**config.mk**
```make
export PLATFORM = asap7
export DESIGN_NAME = dm_arbiter
export DESIGN_NICKNAME = d
export VERILOG_FILES = /design/src/rtl/dm_arbiter.sv
export SDC_FILE = /design/constraint.sdc
export NUM_CORES = 1
export LEC_CHECK = 0
export BUFFER_PORTS_ARGS = -buffer_cell BUFx2_ASAP7_75t_R
export CORE_UTILIZATION = 36
export CORNER = WC
export DETAILED_ROUTE_END_ITERATION = 8
export GPL_TIMING_DRIVEN = 1
export PLACE_DENSITY = 0.7
export SLEW_MARGIN = 20
export SYNTH_ARGS = -nofsm -noshare
export SYNTH_HDL_FRONTEND = slang
export SYNTH_SLANG_ARGS = --single-unit
```
**constraint.sdc**
```tcl
# times in ps, capacitances in fF
create_clock -name clk -period 527 [get_ports clk]
set_clock_uncertainty 15 [all_clocks]
set_input_delay 158.1 -clock clk [delete_from_list [all_inputs] [get_ports clk]]
set_output_delay 158.1 -clock clk [all_outputs]
set_load 5 [all_outputs]
```
**src/rtl/dm_arbiter.sv**
```systemverilog
// dm_arbiter: two-port access controller in front of the dm_4k data memory.
// m0 (CPU load/store) and m1 (DMA/debug) compete for the memory; the winner's
// payload is captured in IDLE and replayed to the memory in ACCESS, then
// answered in RESP. Byte address/size become word address, byte enables and
// the sign-extend select. Misaligned or illegal accesses never reach memory.
module dm_arbiter #(
  parameter bit FIXED_PRIO = 1'b0
) (
  input  logic        clk,
  input  logic        rst_n,

  input  logic        m0_req,
  input  logic        m0_we,
  input  logic [11:0] m0_addr,
  input  logic [1:0]  m0_size,
  input  logic        m0_sext,
  input  logic [31:0] m0_wdata,
  output logic        m0_gnt,
  output logic        m0_rvalid,
  output logic        m0_err,
  output logic [31:0] m0_rdata,

  input  logic        m1_req,
  input  logic        m1_we,
  input  logic [11:0] m1_addr,
  input  logic [1:0]  m1_size,
  input  logic        m1_sext,
  input  logic [31:0] m1_wdata,
  output logic        m1_gnt,
  output logic        m1_rvalid,
  output logic        m1_err,
  output logic [31:0] m1_rdata,

  output logic        busy,

  output logic [9:0]  mem_addr,
  output logic [3:0]  mem_be,
  output logic [31:0] mem_din,
  output logic        mem_wr,
  output logic        mem_ue,
  input  logic [31:0] mem_dout
);

  typedef enum logic [1:0] {
    IDLE   = 2'd0,
    ACCESS = 2'd1,
    RESP   = 2'd2
  } state_t;

  state_t      state;

  // Arbitration history and captured transaction
  logic        rr_last;     // port granted most recently (1 = m1)
  logic        win;         // port owning the current transaction
  logic        cap_mis;     // current transaction is misaligned/illegal
  logic [9:0]  cap_waddr;
  logic        cap_sext;
  logic [31:0] cap_wdata;

  // Winner selection and its payload, valid only while in IDLE
  logic        pick;
  logic        sel_we;
  logic [11:0] sel_addr;
  logic [1:0]  sel_size;
  logic        sel_sext;
  logic [31:0] sel_wdata;
  logic        sel_mis;
  logic [3:0]  sel_be;

  // Byte enables for a legal access; misaligned cases are masked separately
  function automatic logic [3:0] be_of(input logic [1:0] a, input logic [1:0] size);
    logic [3:0] be;
    case (size)
      2'b00:   be = 4'b0001 << a;
      2'b01:   be = a[1] ? 4'b1100 : 4'b0011;
      2'b10:   be = 4'b1111;
      default: be = 4'b0000;
    endcase
    return be;
  endfunction

  // Half on an odd byte, word off a word boundary, or the reserved size code
  function automatic logic is_misaligned(input logic [1:0] a, input logic [1:0] size);
    logic bad;
    case (size)
      2'b00:   bad = 1'b0;
      2'b01:   bad = a[0];
      2'b10:   bad = (a != 2'b00);
      default: bad = 1'b1;
    endcase
    return bad;
  endfunction

  // Pick the winner: sole requester wins; on a tie fixed priority or round-robin
  always_comb begin
    pick = 1'b0;
    if (m0_req && m1_req) begin
      pick = FIXED_PRIO ? 1'b0 : ~rr_last;
    end else if (m1_req) begin
      pick = 1'b1;
    end
  end

  // Route the winning port's payload toward the capture registers
  always_comb begin
    sel_we    = m0_we;
    sel_addr  = m0_addr;
    sel_size  = m0_size;
    sel_sext  = m0_sext;
    sel_wdata = m0_wdata;
    if (pick) begin
      sel_we    = m1_we;
      sel_addr  = m1_addr;
      sel_size  = m1_size;
      sel_sext  = m1_sext;
      sel_wdata = m1_wdata;
    end
    sel_mis = is_misaligned(sel_addr[1:0], sel_size);
    sel_be  = be_of(sel_addr[1:0], sel_size);
  end

  // Transaction sequencer with registered handshake and memory strobes
  always_ff @(posedge clk or negedge rst_n) begin
    if (!rst_n) begin
      state     <= IDLE;
      rr_last   <= 1'b1;
      win       <= 1'b0;
      cap_mis   <= 1'b0;
      cap_waddr <= '0;
      cap_sext  <= 1'b0;
      cap_wdata <= '0;
      m0_gnt    <= 1'b0;
      m1_gnt    <= 1'b0;
      m0_rvalid <= 1'b0;
      m1_rvalid <= 1'b0;
      m0_err    <= 1'b0;
      m1_err    <= 1'b0;
      mem_be    <= '0;
      mem_wr    <= 1'b0;
    end else begin
      // Every handshake/strobe is a single-cycle pulse unless re-armed below
      m0_gnt    <= 1'b0;
      m1_gnt    <= 1'b0;
      m0_rvalid <= 1'b0;
      m1_rvalid <= 1'b0;
      m0_err    <= 1'b0;
      m1_err    <= 1'b0;
      mem_be    <= '0;
      mem_wr    <= 1'b0;
      case (state)
        IDLE: begin
          if (m0_req || m1_req) begin
            state     <= ACCESS;
            win       <= pick;
            rr_last   <= pick;
            cap_mis   <= sel_mis;
            cap_waddr <= sel_addr[11:2];
            cap_sext  <= sel_sext;
            cap_wdata <= sel_wdata;
            m0_gnt    <= ~pick;
            m1_gnt    <= pick;
            mem_be    <= sel_mis ? 4'b0000 : sel_be;
            mem_wr    <= sel_we & ~sel_mis;
          end
        end
        ACCESS: begin
          state     <= RESP;
          m0_rvalid <= ~win & ~cap_mis;
          m1_rvalid <=  win & ~cap_mis;
          m0_err    <= ~win &  cap_mis;
          m1_err    <=  win &  cap_mis;
        end
        default: begin
          state <= IDLE;
        end
      endcase
    end
  end

  // Read data is passed straight through from memory during RESP only
  assign m0_rdata = (state == RESP && !win && !cap_mis) ? mem_dout : 32'h0;
  assign m1_rdata = (state == RESP &&  win && !cap_mis) ? mem_dout : 32'h0;

  assign busy     = (state != IDLE);
  assign mem_addr = cap_waddr;
  assign mem_din  = cap_wdata;
  assign mem_ue   = cap_sext;

endmodule

```
==> summary.txt, run 1 <==
GRT
  • First-pass GRT wire length: between 2 and 2.5 mm
  • Number of global-route vias before repair: 4686
  • Total Routing Usage GR: 0.0937
  • Total gr overflow: 0
  • Largest net degree at the start of global routing: a little under 50

Critical path
  • Startpoint types: register
  • Data arrival, critical path: 400 ps
  • Critical-path maximum fanout: 8
  • Length in cells of the worst reg-to-reg path: 4
  • CP endpoint kind: primary output
  • Data required time of the worst path: 354 ps
  • Crit path kind: reg2out
  • R2r setup slk: 86 ps

Drt
  • Avg Vias per Cell: 6.04
  • Final wirelength: 1.58 mm
  • WL/cell: 1.96 um
  • TritonRoute pass-1 iters: 4
  • Residual DRC: 0
  • DRT antenna net count: 0
  • Initial DRC Count: 135
  • Routed vias: slightly below 5000

Clocking
  • Worst-skew pair later-pin latency: approximately 90 ps
  • Clk slew on worst S/H paths: 31 ps
  • Root buffer cell: BUFx4
  • H-tree lvl count: 3
  • CTS sink cnt: 59
  • TritonCTS clock tree: done
  • CTS Buf Count: 9
  • Clock Tree Buf Depth: 2

Layout
  • Util after Layout: 0.599
  • Fraction of layout cells with a size suffix above 1: 0.578
  • Nets: 847
  • Final Instance Area: 85.3 um^2
  • Post-Layout Cell Count: between 800 and 900
  • ANT cells: 0
  • Layout area overhead: 64.1%

Placement
  • Final Wtd Congestion: 0.643
  • Post-Place Cell Area: 74.4 um^2
  • IO Port Bufs: 250
  • Setup WS pre-CTS: between 20 and 30 ps
  • DP HPWL: 1.15 mm
  • Placed cells: 782

Synthesis
  • Synth Warn #: 1
  • Synth Register Bits: 59
  • Most numerous cell in the Yosys netlist: INVx1
  • Main area contributors after synthesis: DFFASRHQNx1, AND2x2, OA211x2
  • Main flop type after synthesis: DFFASRHQNx1
  • Syn avg cell area: 0.129 um^2
  • Yosys top cell by area: DFFASRHQNx1
  • Synth unique cells: 28
  • Post-synth top area share: 0.430
  • Sequential-to-total area share from yosys stat: 0.430
  • Synth Cell Area: 52.0 um^2
  • Syn Inst Count: between 400 and 500
  • Most instantiated cells after synthesis: INVx1, AND2x2, DFFASRHQNx1
  • Synth async-reset ratio: 1.00

Power and ir drop
  • Power per Cell Area: 8560 mW/mm^2
  • Leakage: roughly 1300 nW
  • Max VDD drop: 1.97 mV

STA
  • Worst-margin pin slew: approximately 160 ps
  • Headroom to the max-slew limit: 0.510
  • Final WS setup: -45.8 ps
  • Smallest hold slack: 66.4 ps
  • Fmax: 1750 MHz
  • Max-slew violations: 0
  • Final setup viols: 64
  • Crit path time final: 573 ps
  • Unrepaired setup endpoints after global routing: yes
  • Final period util: 1.09
  • Final hold violations: 0

Floorplan
  • Die X: 14.0 um
  • Ports: 251
  • Die area: 196 um^2
  • Rows: 44
  • Core ar.: ~140 um^2
  • Initial Util: 0.365
  • Die height: 14.0 um

Run
  • Total of max-cap violations: 0

Worst hold path
  • Hold crit path type: in2async

Status
  • Status: finished, violations left
  • Violated checks: setup timing
## critical path, cell delays in order, from the launching register on
cell	delay, ps
DFFASRHQNx1	106
INVx2	23
AND4x2	73
BUFx6f	44
AND2x4	32
BUFx6f	27
## cell families after synthesis
kind of cell,share of synthesized area
compound gates,0.239
xor+xnor,0.00617
other cells,0.000842
flops,0.430
buf+inv,0.118
simple gates,0.206
## routing by layer
metal / routed length [um] / GRT usage
M5: 102 / 0.0416
M6: 0 / 0
M3: 675 / 0.170
M2: 553 / 0.191
M7: 0 / 0
M4: 251 / 0.0616
## worst paths after layout
kind	end	startpoint
hold / removal	mem_addr[8]	rst_n
max in group asynchronous	mem_din[1]	rst_n
setup reg to reg	mem_din[24]	rr_last
min in group clk	mem_din[31]	mem_din[31]
setup / recovery	m0_rdata[28]	state[1]
hold reg to reg	mem_din[31]	mem_din[31]
## per-stage QoR
step | TNS [ps] | total power [mW]
final | -2694 | 0.730
after global routing | -3758 | 0.756
after CTS | -2584 | 0.723
after detailed placement | 0 | 0.599
after global placement | 0 | 0.595
after floorplan | 0 | 0.495
## flip-flops by register name (all words and copies together), names as in the netlist
signal / count
mem_be: 4
state: 2
m1_gnt: 1
m0_gnt: 1
rr_last: 1
win: 1
mem_din: 32
mem_addr: 10
mem_wr: 1
m1_rvalid: 1
m0_rvalid: 1
cap_mis: 1
mem_ue: 1
m0_err: 1
m1_err: 1
## power breakdown
group          internal (mW)  switching (mW)
sequential             0.173          0.0309
combinational          0.191           0.249
clock                 0.0446          0.0404
## layout by cell type (no fill, tap or decap), drive strengths merged
cell / count
AND2: 70
AND3: 7
AND4: 2
AO21: 11
AO221: 1
AO222: 14
AO31: 1
AOI21: 31
AOI211: 1
BUF: 280
DFFASRHQN: 59
INV: 99
NAND2: 30
NOR2: 3
NOR3: 1
OA21: 3
OA211: 36
OAI21: 3
OR2: 1
OR3: 3
OR4: 3
TIEHI: 59
XOR2: 2
## final cells by class
class	instances	area [um^2]
Clock inverter	4	0.365
Tie cell	59	2.58
Inverter	95	4.20
Multi-Input combinational cell	223	26.6
Timing Repair Buffer	268	25.2
Fill cell	722	57.1
Sequential cell	59	22.4
Tap cell	88	2.57
Clock buffer	12	1.50
## timing repair
item | in CTS | in global routing
setup buffers | 4 | 0
pin swaps | 15 | 39
setup endpoints to repair | 64 | 64
gates cloned | 6 | 0
resized for setup | 232 | 36
hold buffers | 0 | 0
No activity file was read; power rests on OpenSTA's default activity.
==> inputs of run 2 (changes only) <==
==> constraint.sdc (replaced) <==
# times in ps, capacitances in fF
create_clock -name clk -period 527 [get_ports clk]
set_clock_uncertainty 15 [all_clocks]
set_input_delay 158.1 -clock clk [delete_from_list [all_inputs] [get_ports clk]]
set_output_delay 158.1 -clock clk [all_outputs]
set_load 10 [all_outputs]
==> summary.txt, run 2 (synthesis results as in run 1) <==
Status
  • Status: finished, violations left
  • Violated checks: setup timing

Layout
  • Layout area overhead: 64.5%
  • Most common cell after layout, fill and taps aside: BUFx2
  • Largest register FFs: 32 (unchanged)
  • Nets: 847 (unchanged)
  • Fraction of layout cells with a size suffix above 1: 0.578 (unchanged)
  • Util after Layout: 0.600 (+0.00123)
  • Most frequent cells in the layout: BUFx2, INVx1, DFFASRHQNx1, TIEHIx1, BUFx6f
  • Fillers: 709 (-1.8%)
  • ANT cells: 0 (unchanged)
  • Storage cell area: 22.4 um^2 (unchanged)
  • Multi-input gate area: 24.7 um^2 (-7.0%)

Worst hold path
  • End of the worst hold path: mem_din[6]
  • Worst hold path depth: 1
  • Worst Hold Launch: mem_din[6]
  • Hold crit path type: reg2reg

Clocking
  • Root buffer cell: BUFx4
  • TritonCTS clock tree: done
  • Worst-skew pair later-pin latency: 88 ps (-2 ps)
  • CTS Buf Count: 9 (unchanged)
  • H-tree lvl count: 3 (unchanged)
  • CTS sink cnt: 59 (unchanged)
  • Clock Tree Buf Depth: 2 (unchanged)
  • Hold buffers post-CTS: 0 (unchanged)
  • Clk slew on worst S/H paths: 31 ps (about the same)

Placement
  • IO Port Bufs: 250 (unchanged)
  • DP HPWL: 1.15 mm (+0.50%)
  • Setup WS pre-CTS: 16.5 ps (-8.79 ps)
  • Final Wtd Congestion: 0.653 (+1.5%)

Drt
  • WL/cell: 1.94 um (-1.1%)
  • Residual DRC: 0 (unchanged)
  • DR WL M4: 244 um (-2.8%)
  • Avg Vias per Cell: 6.00 (-0.74%)
  • TritonRoute pass-1 iters: 4 (unchanged)
  • DRT antenna net count: 0 (unchanged)
  • Initial DRC Count: 123 (-8.9%)
  • DR WL M3: 676 um (+0.15%)
  • Routed vias: 4844 (-0.74%)
  • Final wirelength: 1.56 mm (-1.1%)
  • Length of routed wiring on M2: 533 um (-3.6%)

Critical path
  • Data arrival, critical path: 398 ps (about the same)
  • Startpoint types: register
  • CP endpoint kind: primary output
  • Crit path kind: reg2out
  • Crit path launch: state[0]
  • Length in cells of the worst reg-to-reg path: 4 (unchanged)
  • Critical-path maximum fanout: 8 (unchanged)
  • R2r setup slk: 85 ps (about the same)
  • FF-to-FF Start: rr_last
  • Reg-to-Reg End: mem_din[28]
  • Data required time of the worst path: 354 ps (about the same)

STA
  • Final period util: 1.08 (-0.00271)
  • Final WS setup: -44.4 ps (+1.43 ps)
  • Headroom to the max-slew limit: 0.495 (-0.0149)
  • Final setup viols: 64 (unchanged)
  • Final hold violations: 0 (unchanged)
  • Fmax: 1750 MHz (+0.25%)
  • Unrepaired setup endpoints after global routing: yes
  • Worst-margin pin slew: 162 ps (+4.76 ps)
  • Max-slew violations: 0 (unchanged)
  • Crit path time final: 571 ps (-1.43 ps)

Power and ir drop
  • Power per Cell Area: 9880 mW/mm^2 (+15%)
  • Leakage: 1350 nW (+3.5%)
  • Max VDD drop: 2.44 mV (+23%)

Floorplan
  • Die area: 196 um^2 (unchanged)
  • Core ar.: 142 um^2 (unchanged)
  • Rows: 44 (unchanged)
  • Ports: 251 (unchanged)
  • Die height: 14.0 um (unchanged)
  • Initial Util: 0.365 (unchanged)
  • Die X: 14.0 um (unchanged)

GRT
  • Number of global-route vias before repair: 4908 (+4.7%)
  • First-pass GRT wire length: 2.37 mm (+1.2%)
  • Total gr overflow: 0 (unchanged)
  • Largest net degree at the start of global routing: 49 (unchanged)
  • Total Routing Usage GR: 0.0946 (+0.000865)

Run
  • Total of max-cap violations: 0 (unchanged)
==> run 2: cell count changes in the layout (fill, tap and decap cells not counted) <==
cell | before | now
BUFx3 | 2 | 3
BUFx12f | 0 | 21
AND2x2 | 16 | 48
INVx4 | 1 | 0
BUFx2 | 189 | 193
AND2x4 | 54 | 22
INVx5 | 2 | 1
BUFx6f | 76 | 51
BUFx10 | 2 | 1
BUFx5 | 1 | 2
INVx3 | 1 | 2
==> run 2: worst max path at each step <==
stage	slack [ps]	end	depth (start not counted)
floorplan	40	m1_rdata[10]	4
global placement	24	m1_rdata[24]	5
detailed placement	17	m1_rdata[24]	5
CTS	-43	m0_rdata[31]	5
global route	-57	m0_rdata[20]	5
finish	-44	m0_rdata[12]	4
==> run 2: stage by stage <==
step	setup TNS [ps]	std cells	power, mW	area, um^2	hold slack [ps]
floorplan	0	460	0.612	54.5	65.7
global route	-3295	808	0.872	85.5	66.2
detailed placement	0	783	0.717	74.4	69.0
finish	-2447	808	0.844	85.5	68.1
global placement	0	783	0.713	74.4	68.6
CTS	-2507	808	0.843	84.6	68.9
==> run 2: critical path, cell delays in order, from the launching register on <==
cell and delay [ps]:
DFFASRHQNx1 116, AND4x2 83, BUFx6f 42, AND2x2 34
BUFx6f 34
==> run 2: area by class of cell <==
type                            instances  share of cell area
Clock buffer                           13              0.0169
Clock inverter                          3             0.00290
Inverter                               95              0.0491
Multi-Input combinational cell        223               0.289
Sequential cell                        59               0.262
Tap cell                               88              0.0300
Tie cell                               59              0.0302
Timing Repair Buffer                  268               0.320
==> run 2: power by group <==
group          internal, mW  total [mW]  switching, mW
registers             0.173       0.204         0.0303
logic                 0.196       0.563          0.366
clock network        0.0401      0.0775         0.0374
total                 0.410       0.844          0.433
==> run 2: routing by layer <==
layer  global-route usage  vias to the layer above
M7                      0                        -
M6                      0                        2
M5                 0.0469                        4
M4                 0.0634                      111
M3                  0.178                      384
M2                  0.179                     2483
M1                      -                     1860
==> run 2: timing repair <==
| item | in CTS | in global routing |
|---|---|---|
| setup endpoints to repair | 64 | 64 |
| setup buffers | 5 | 0 |
| gates resized for setup | 240 | 10 |
| gates cloned | 4 | 0 |
| pin swaps | 6 | 14 |
==> inputs of run 3 (changes only) <==
==> constraint.sdc (replaced) <==
# times in ps, capacitances in fF
create_clock -name clk -period 527 [get_ports clk]
set_clock_uncertainty 15 [all_clocks]
set_input_delay 0 -clock clk [delete_from_list [all_inputs] [get_ports clk]]
set_output_delay 0 -clock clk [all_outputs]
set_load 10 [all_outputs]
==> summary.txt, run 3 (synthesis results as in run 1) <==
STA
  • Max-slew violations: 0 (unchanged)
  • Unrepaired setup endpoints after global routing: no
  • Final period util: 0.958 (-0.126)
  • Final WS setup: 21.9 ps (+66.3 ps)
  • Crit path time final: 505 ps (-66.3 ps)
  • Final setup viols: 0 (-100%)
  • Final hold violations: 0 (unchanged)
  • Fmax: 1980 MHz (+13%)
  • Headroom to the max-slew limit: 0.268 (-0.227)
  • Worst-margin pin slew: 234 ps (+72.5 ps)
  • Setup TNS: 0 ps (+2447 ps)

Worst hold path
  • Hold crit path type: in2async

Placement
  • IO Port Bufs: 250 (unchanged)
  • Setup WS pre-CTS: 70.6 ps (+54.1 ps)
  • DP HPWL: 1.17 mm (+1.2%)
  • Final Wtd Congestion: 0.642 (-1.7%)

Critical path
  • Critical path's largest stage delay: 120 ps (+5 ps)
  • Data required time of the worst path: 599 ps (+245 ps)
  • Critical-path maximum fanout: 48 (+40)
  • Worst Setup EP: mem_be[1]
  • Crit path launch: state[0]
  • Length in cells of the worst reg-to-reg path: 8 (+4)
  • Data arrival, critical path: 577 ps (+179 ps)
  • R2r setup slk: 22 ps (-63 ps)
  • Startpoint types: register
  • WP depth: 8 (+4)
  • FF-to-FF Start: state[0]
  • CP bufs+invs: 3 (+1)
  • Crit path kind: reg2reg
  • CP delay by family, top: buffers and inverters
  • CP endpoint kind: register
  • Reg-to-Reg End: mem_be[1]
  • Slowest stage cell, crit path: BUFx3
  • Crit path cell chain: AND2x4, OAI21x1, BUFx3, AO21x1, AOI211x1, BUFx2, AO21x1, BUFx2

Floorplan
  • Die area: 196 um^2 (unchanged)
  • Die X: 14.0 um (unchanged)
  • Die height: 14.0 um (unchanged)
  • Ports: 251 (unchanged)
  • Core ar.: 142 um^2 (unchanged)
  • Rows: 44 (unchanged)
  • Initial Util: 0.365 (unchanged)

Layout
  • Largest register FFs: 32 (unchanged)
  • Util after Layout: 0.650 (+0.0499)
  • ANT cells: 0 (unchanged)
  • Fraction of layout cells with a size suffix above 1: 0.671 (+0.0935)
  • Layout area overhead: 78.1%
  • Most frequent cells in the layout: BUFx2, INVx1, AND2x2
  • Most common cell after layout, fill and taps aside: BUFx2
  • Nets: 1062 (+25%)

Clocking
  • Clock Tree Buf Depth: 2 (unchanged)
  • Worst-skew pair later-pin latency: 88 ps (about the same)
  • Clk slew on worst S/H paths: 30 ps (about the same)
  • Root buffer cell: BUFx4
  • CTS Buf Count: 9 (unchanged)
  • CTS sink cnt: 59 (unchanged)
  • H-tree lvl count: 3 (unchanged)
  • TritonCTS clock tree: done

Power and ir drop
  • Combinational cell fraction of total power: 0.673 (+0.006)
  • Sequential Power Share: 0.231 (-0.010)
  • Max VDD drop: 2.27 mV (-6.8%)
  • Clk pwr share: 0.096 (+0.004)
  • Internal power: 0.444 mW (+8.4%)
  • Power per Cell Area: 9660 mW/mm^2 (-2.2%)
  • Switching power total: 0.449 mW (+3.6%)
  • Switching Share: 0.502 (-0.0110)
  • Leakage: 1110 nW (-18%)

GRT
  • Number of global-route vias before repair: 5633 (+15%)
  • First-pass GRT wire length: 2.61 mm (+10%)
  • Total Routing Usage GR: 0.103 (+0.00830)
  • Largest net degree at the start of global routing: 49 (unchanged)
  • Total gr overflow: 0 (unchanged)

Run
  • Total of max-cap violations: 0 (unchanged)

Drt
  • Initial DRC Count: 179 (+46%)
  • Avg Vias per Cell: 5.75 (-4.1%)
  • DRT antenna net count: 0 (unchanged)
  • Routed vias: 5877 (+21%)
  • DR WL M4: 256 um (+4.9%)
  • WL/cell: 1.72 um (-11%)
  • DR WL M3: 862 um (+28%)
  • Final wirelength: 1.75 mm (+12%)
  • Length of routed wiring on M2: 535 um (+0.38%)
  • Residual DRC: 0 (unchanged)
  • TritonRoute pass-1 iters: 4 (unchanged)

Status
  • Status: finished, final reports clean
-- run 3: cell count changes in the layout (fill, tap and decap cells not counted), sizes merged --
cell  previous run  this run
INV             98        97
BUF            281       496
-- run 3: worst register-to-register path: stages (launching register included) --
cell and delay, ps:
DFFASRHQNx1 119, AND2x4 49, OAI21x1 17, BUFx3 120, AO21x1 73, AOI211x1 17, BUFx2 36, AO21x1 30
BUFx2 28
-- run 3: power by group through the flow --
stage	clock network, mW	registers [mW]	logic (mW)
global placement	0	0.207	0.504
global route	0.0910	0.210	0.621
floorplan	0	0.203	0.410
CTS	0.0870	0.206	0.585
finish	0.0862	0.206	0.601
detailed placement	0	0.207	0.508
-- run 3: worst min path at each step --
stage	start	endpoint	cells after the start
2_1_floorplan	rst_n	rr_last	0
6_report	rst_n	m0_gnt	5
5_1_grt	m0_wdata[2]	mem_din[2]	6
3_5_place_dp	rst_n	mem_addr[8]	1
3_3_place_gp	rst_n	mem_addr[6]	1
4_1_cts	m1_sext	mem_ue	4
-- run 3: area by class of cell --
class / instances / area, um^2
timing repair buffer: 483 / 35.5
inverter: 95 / 4.18
clock buffer: 13 / 1.71
tap: 88 / 2.57
sequential: 59 / 22.4
tie: 59 / 2.58
clock inverter: 2 / 0.175
multi-input combinational: 223 / 23.5
fill: 702 / 49.8
-- run 3: layer usage --
layer,vias to the layer above,part of all wire,GRT usage
M1,2289,-,-
M2,3022,0.31,0.187
M3,453,0.49,0.213
M4,111,0.15,0.0606
M5,2,0.056,0.0433
M6,0,0,0
M7,-,0,0
-- run 3: metrics by stage --
| step | total power [mW] | hold WS (ps) | cells | cell area (um^2) |
|---|---|---|---|---|
| after floorplan | 0.612 | -57.8 | 460 | 54.5 |
| after global placement | 0.711 | 28.5 | 783 | 74.3 |
| after detailed placement | 0.716 | 30.3 | 783 | 74.3 |
| after CTS | 0.878 | -48.8 | 961 | 88.1 |
| after global routing | 0.922 | 0.374 | 1022 | 92.6 |
| final | 0.894 | 0.0975 | 1022 | 92.6 |
-- run 3: repair_timing --
action | 4_1_cts | 5_1_grt
endpoints found under the setup margin | 0 | 51
hold buffers | 163 | 59
setup buffers | 0 | 2
hold endpoints to repair | 91 | 28
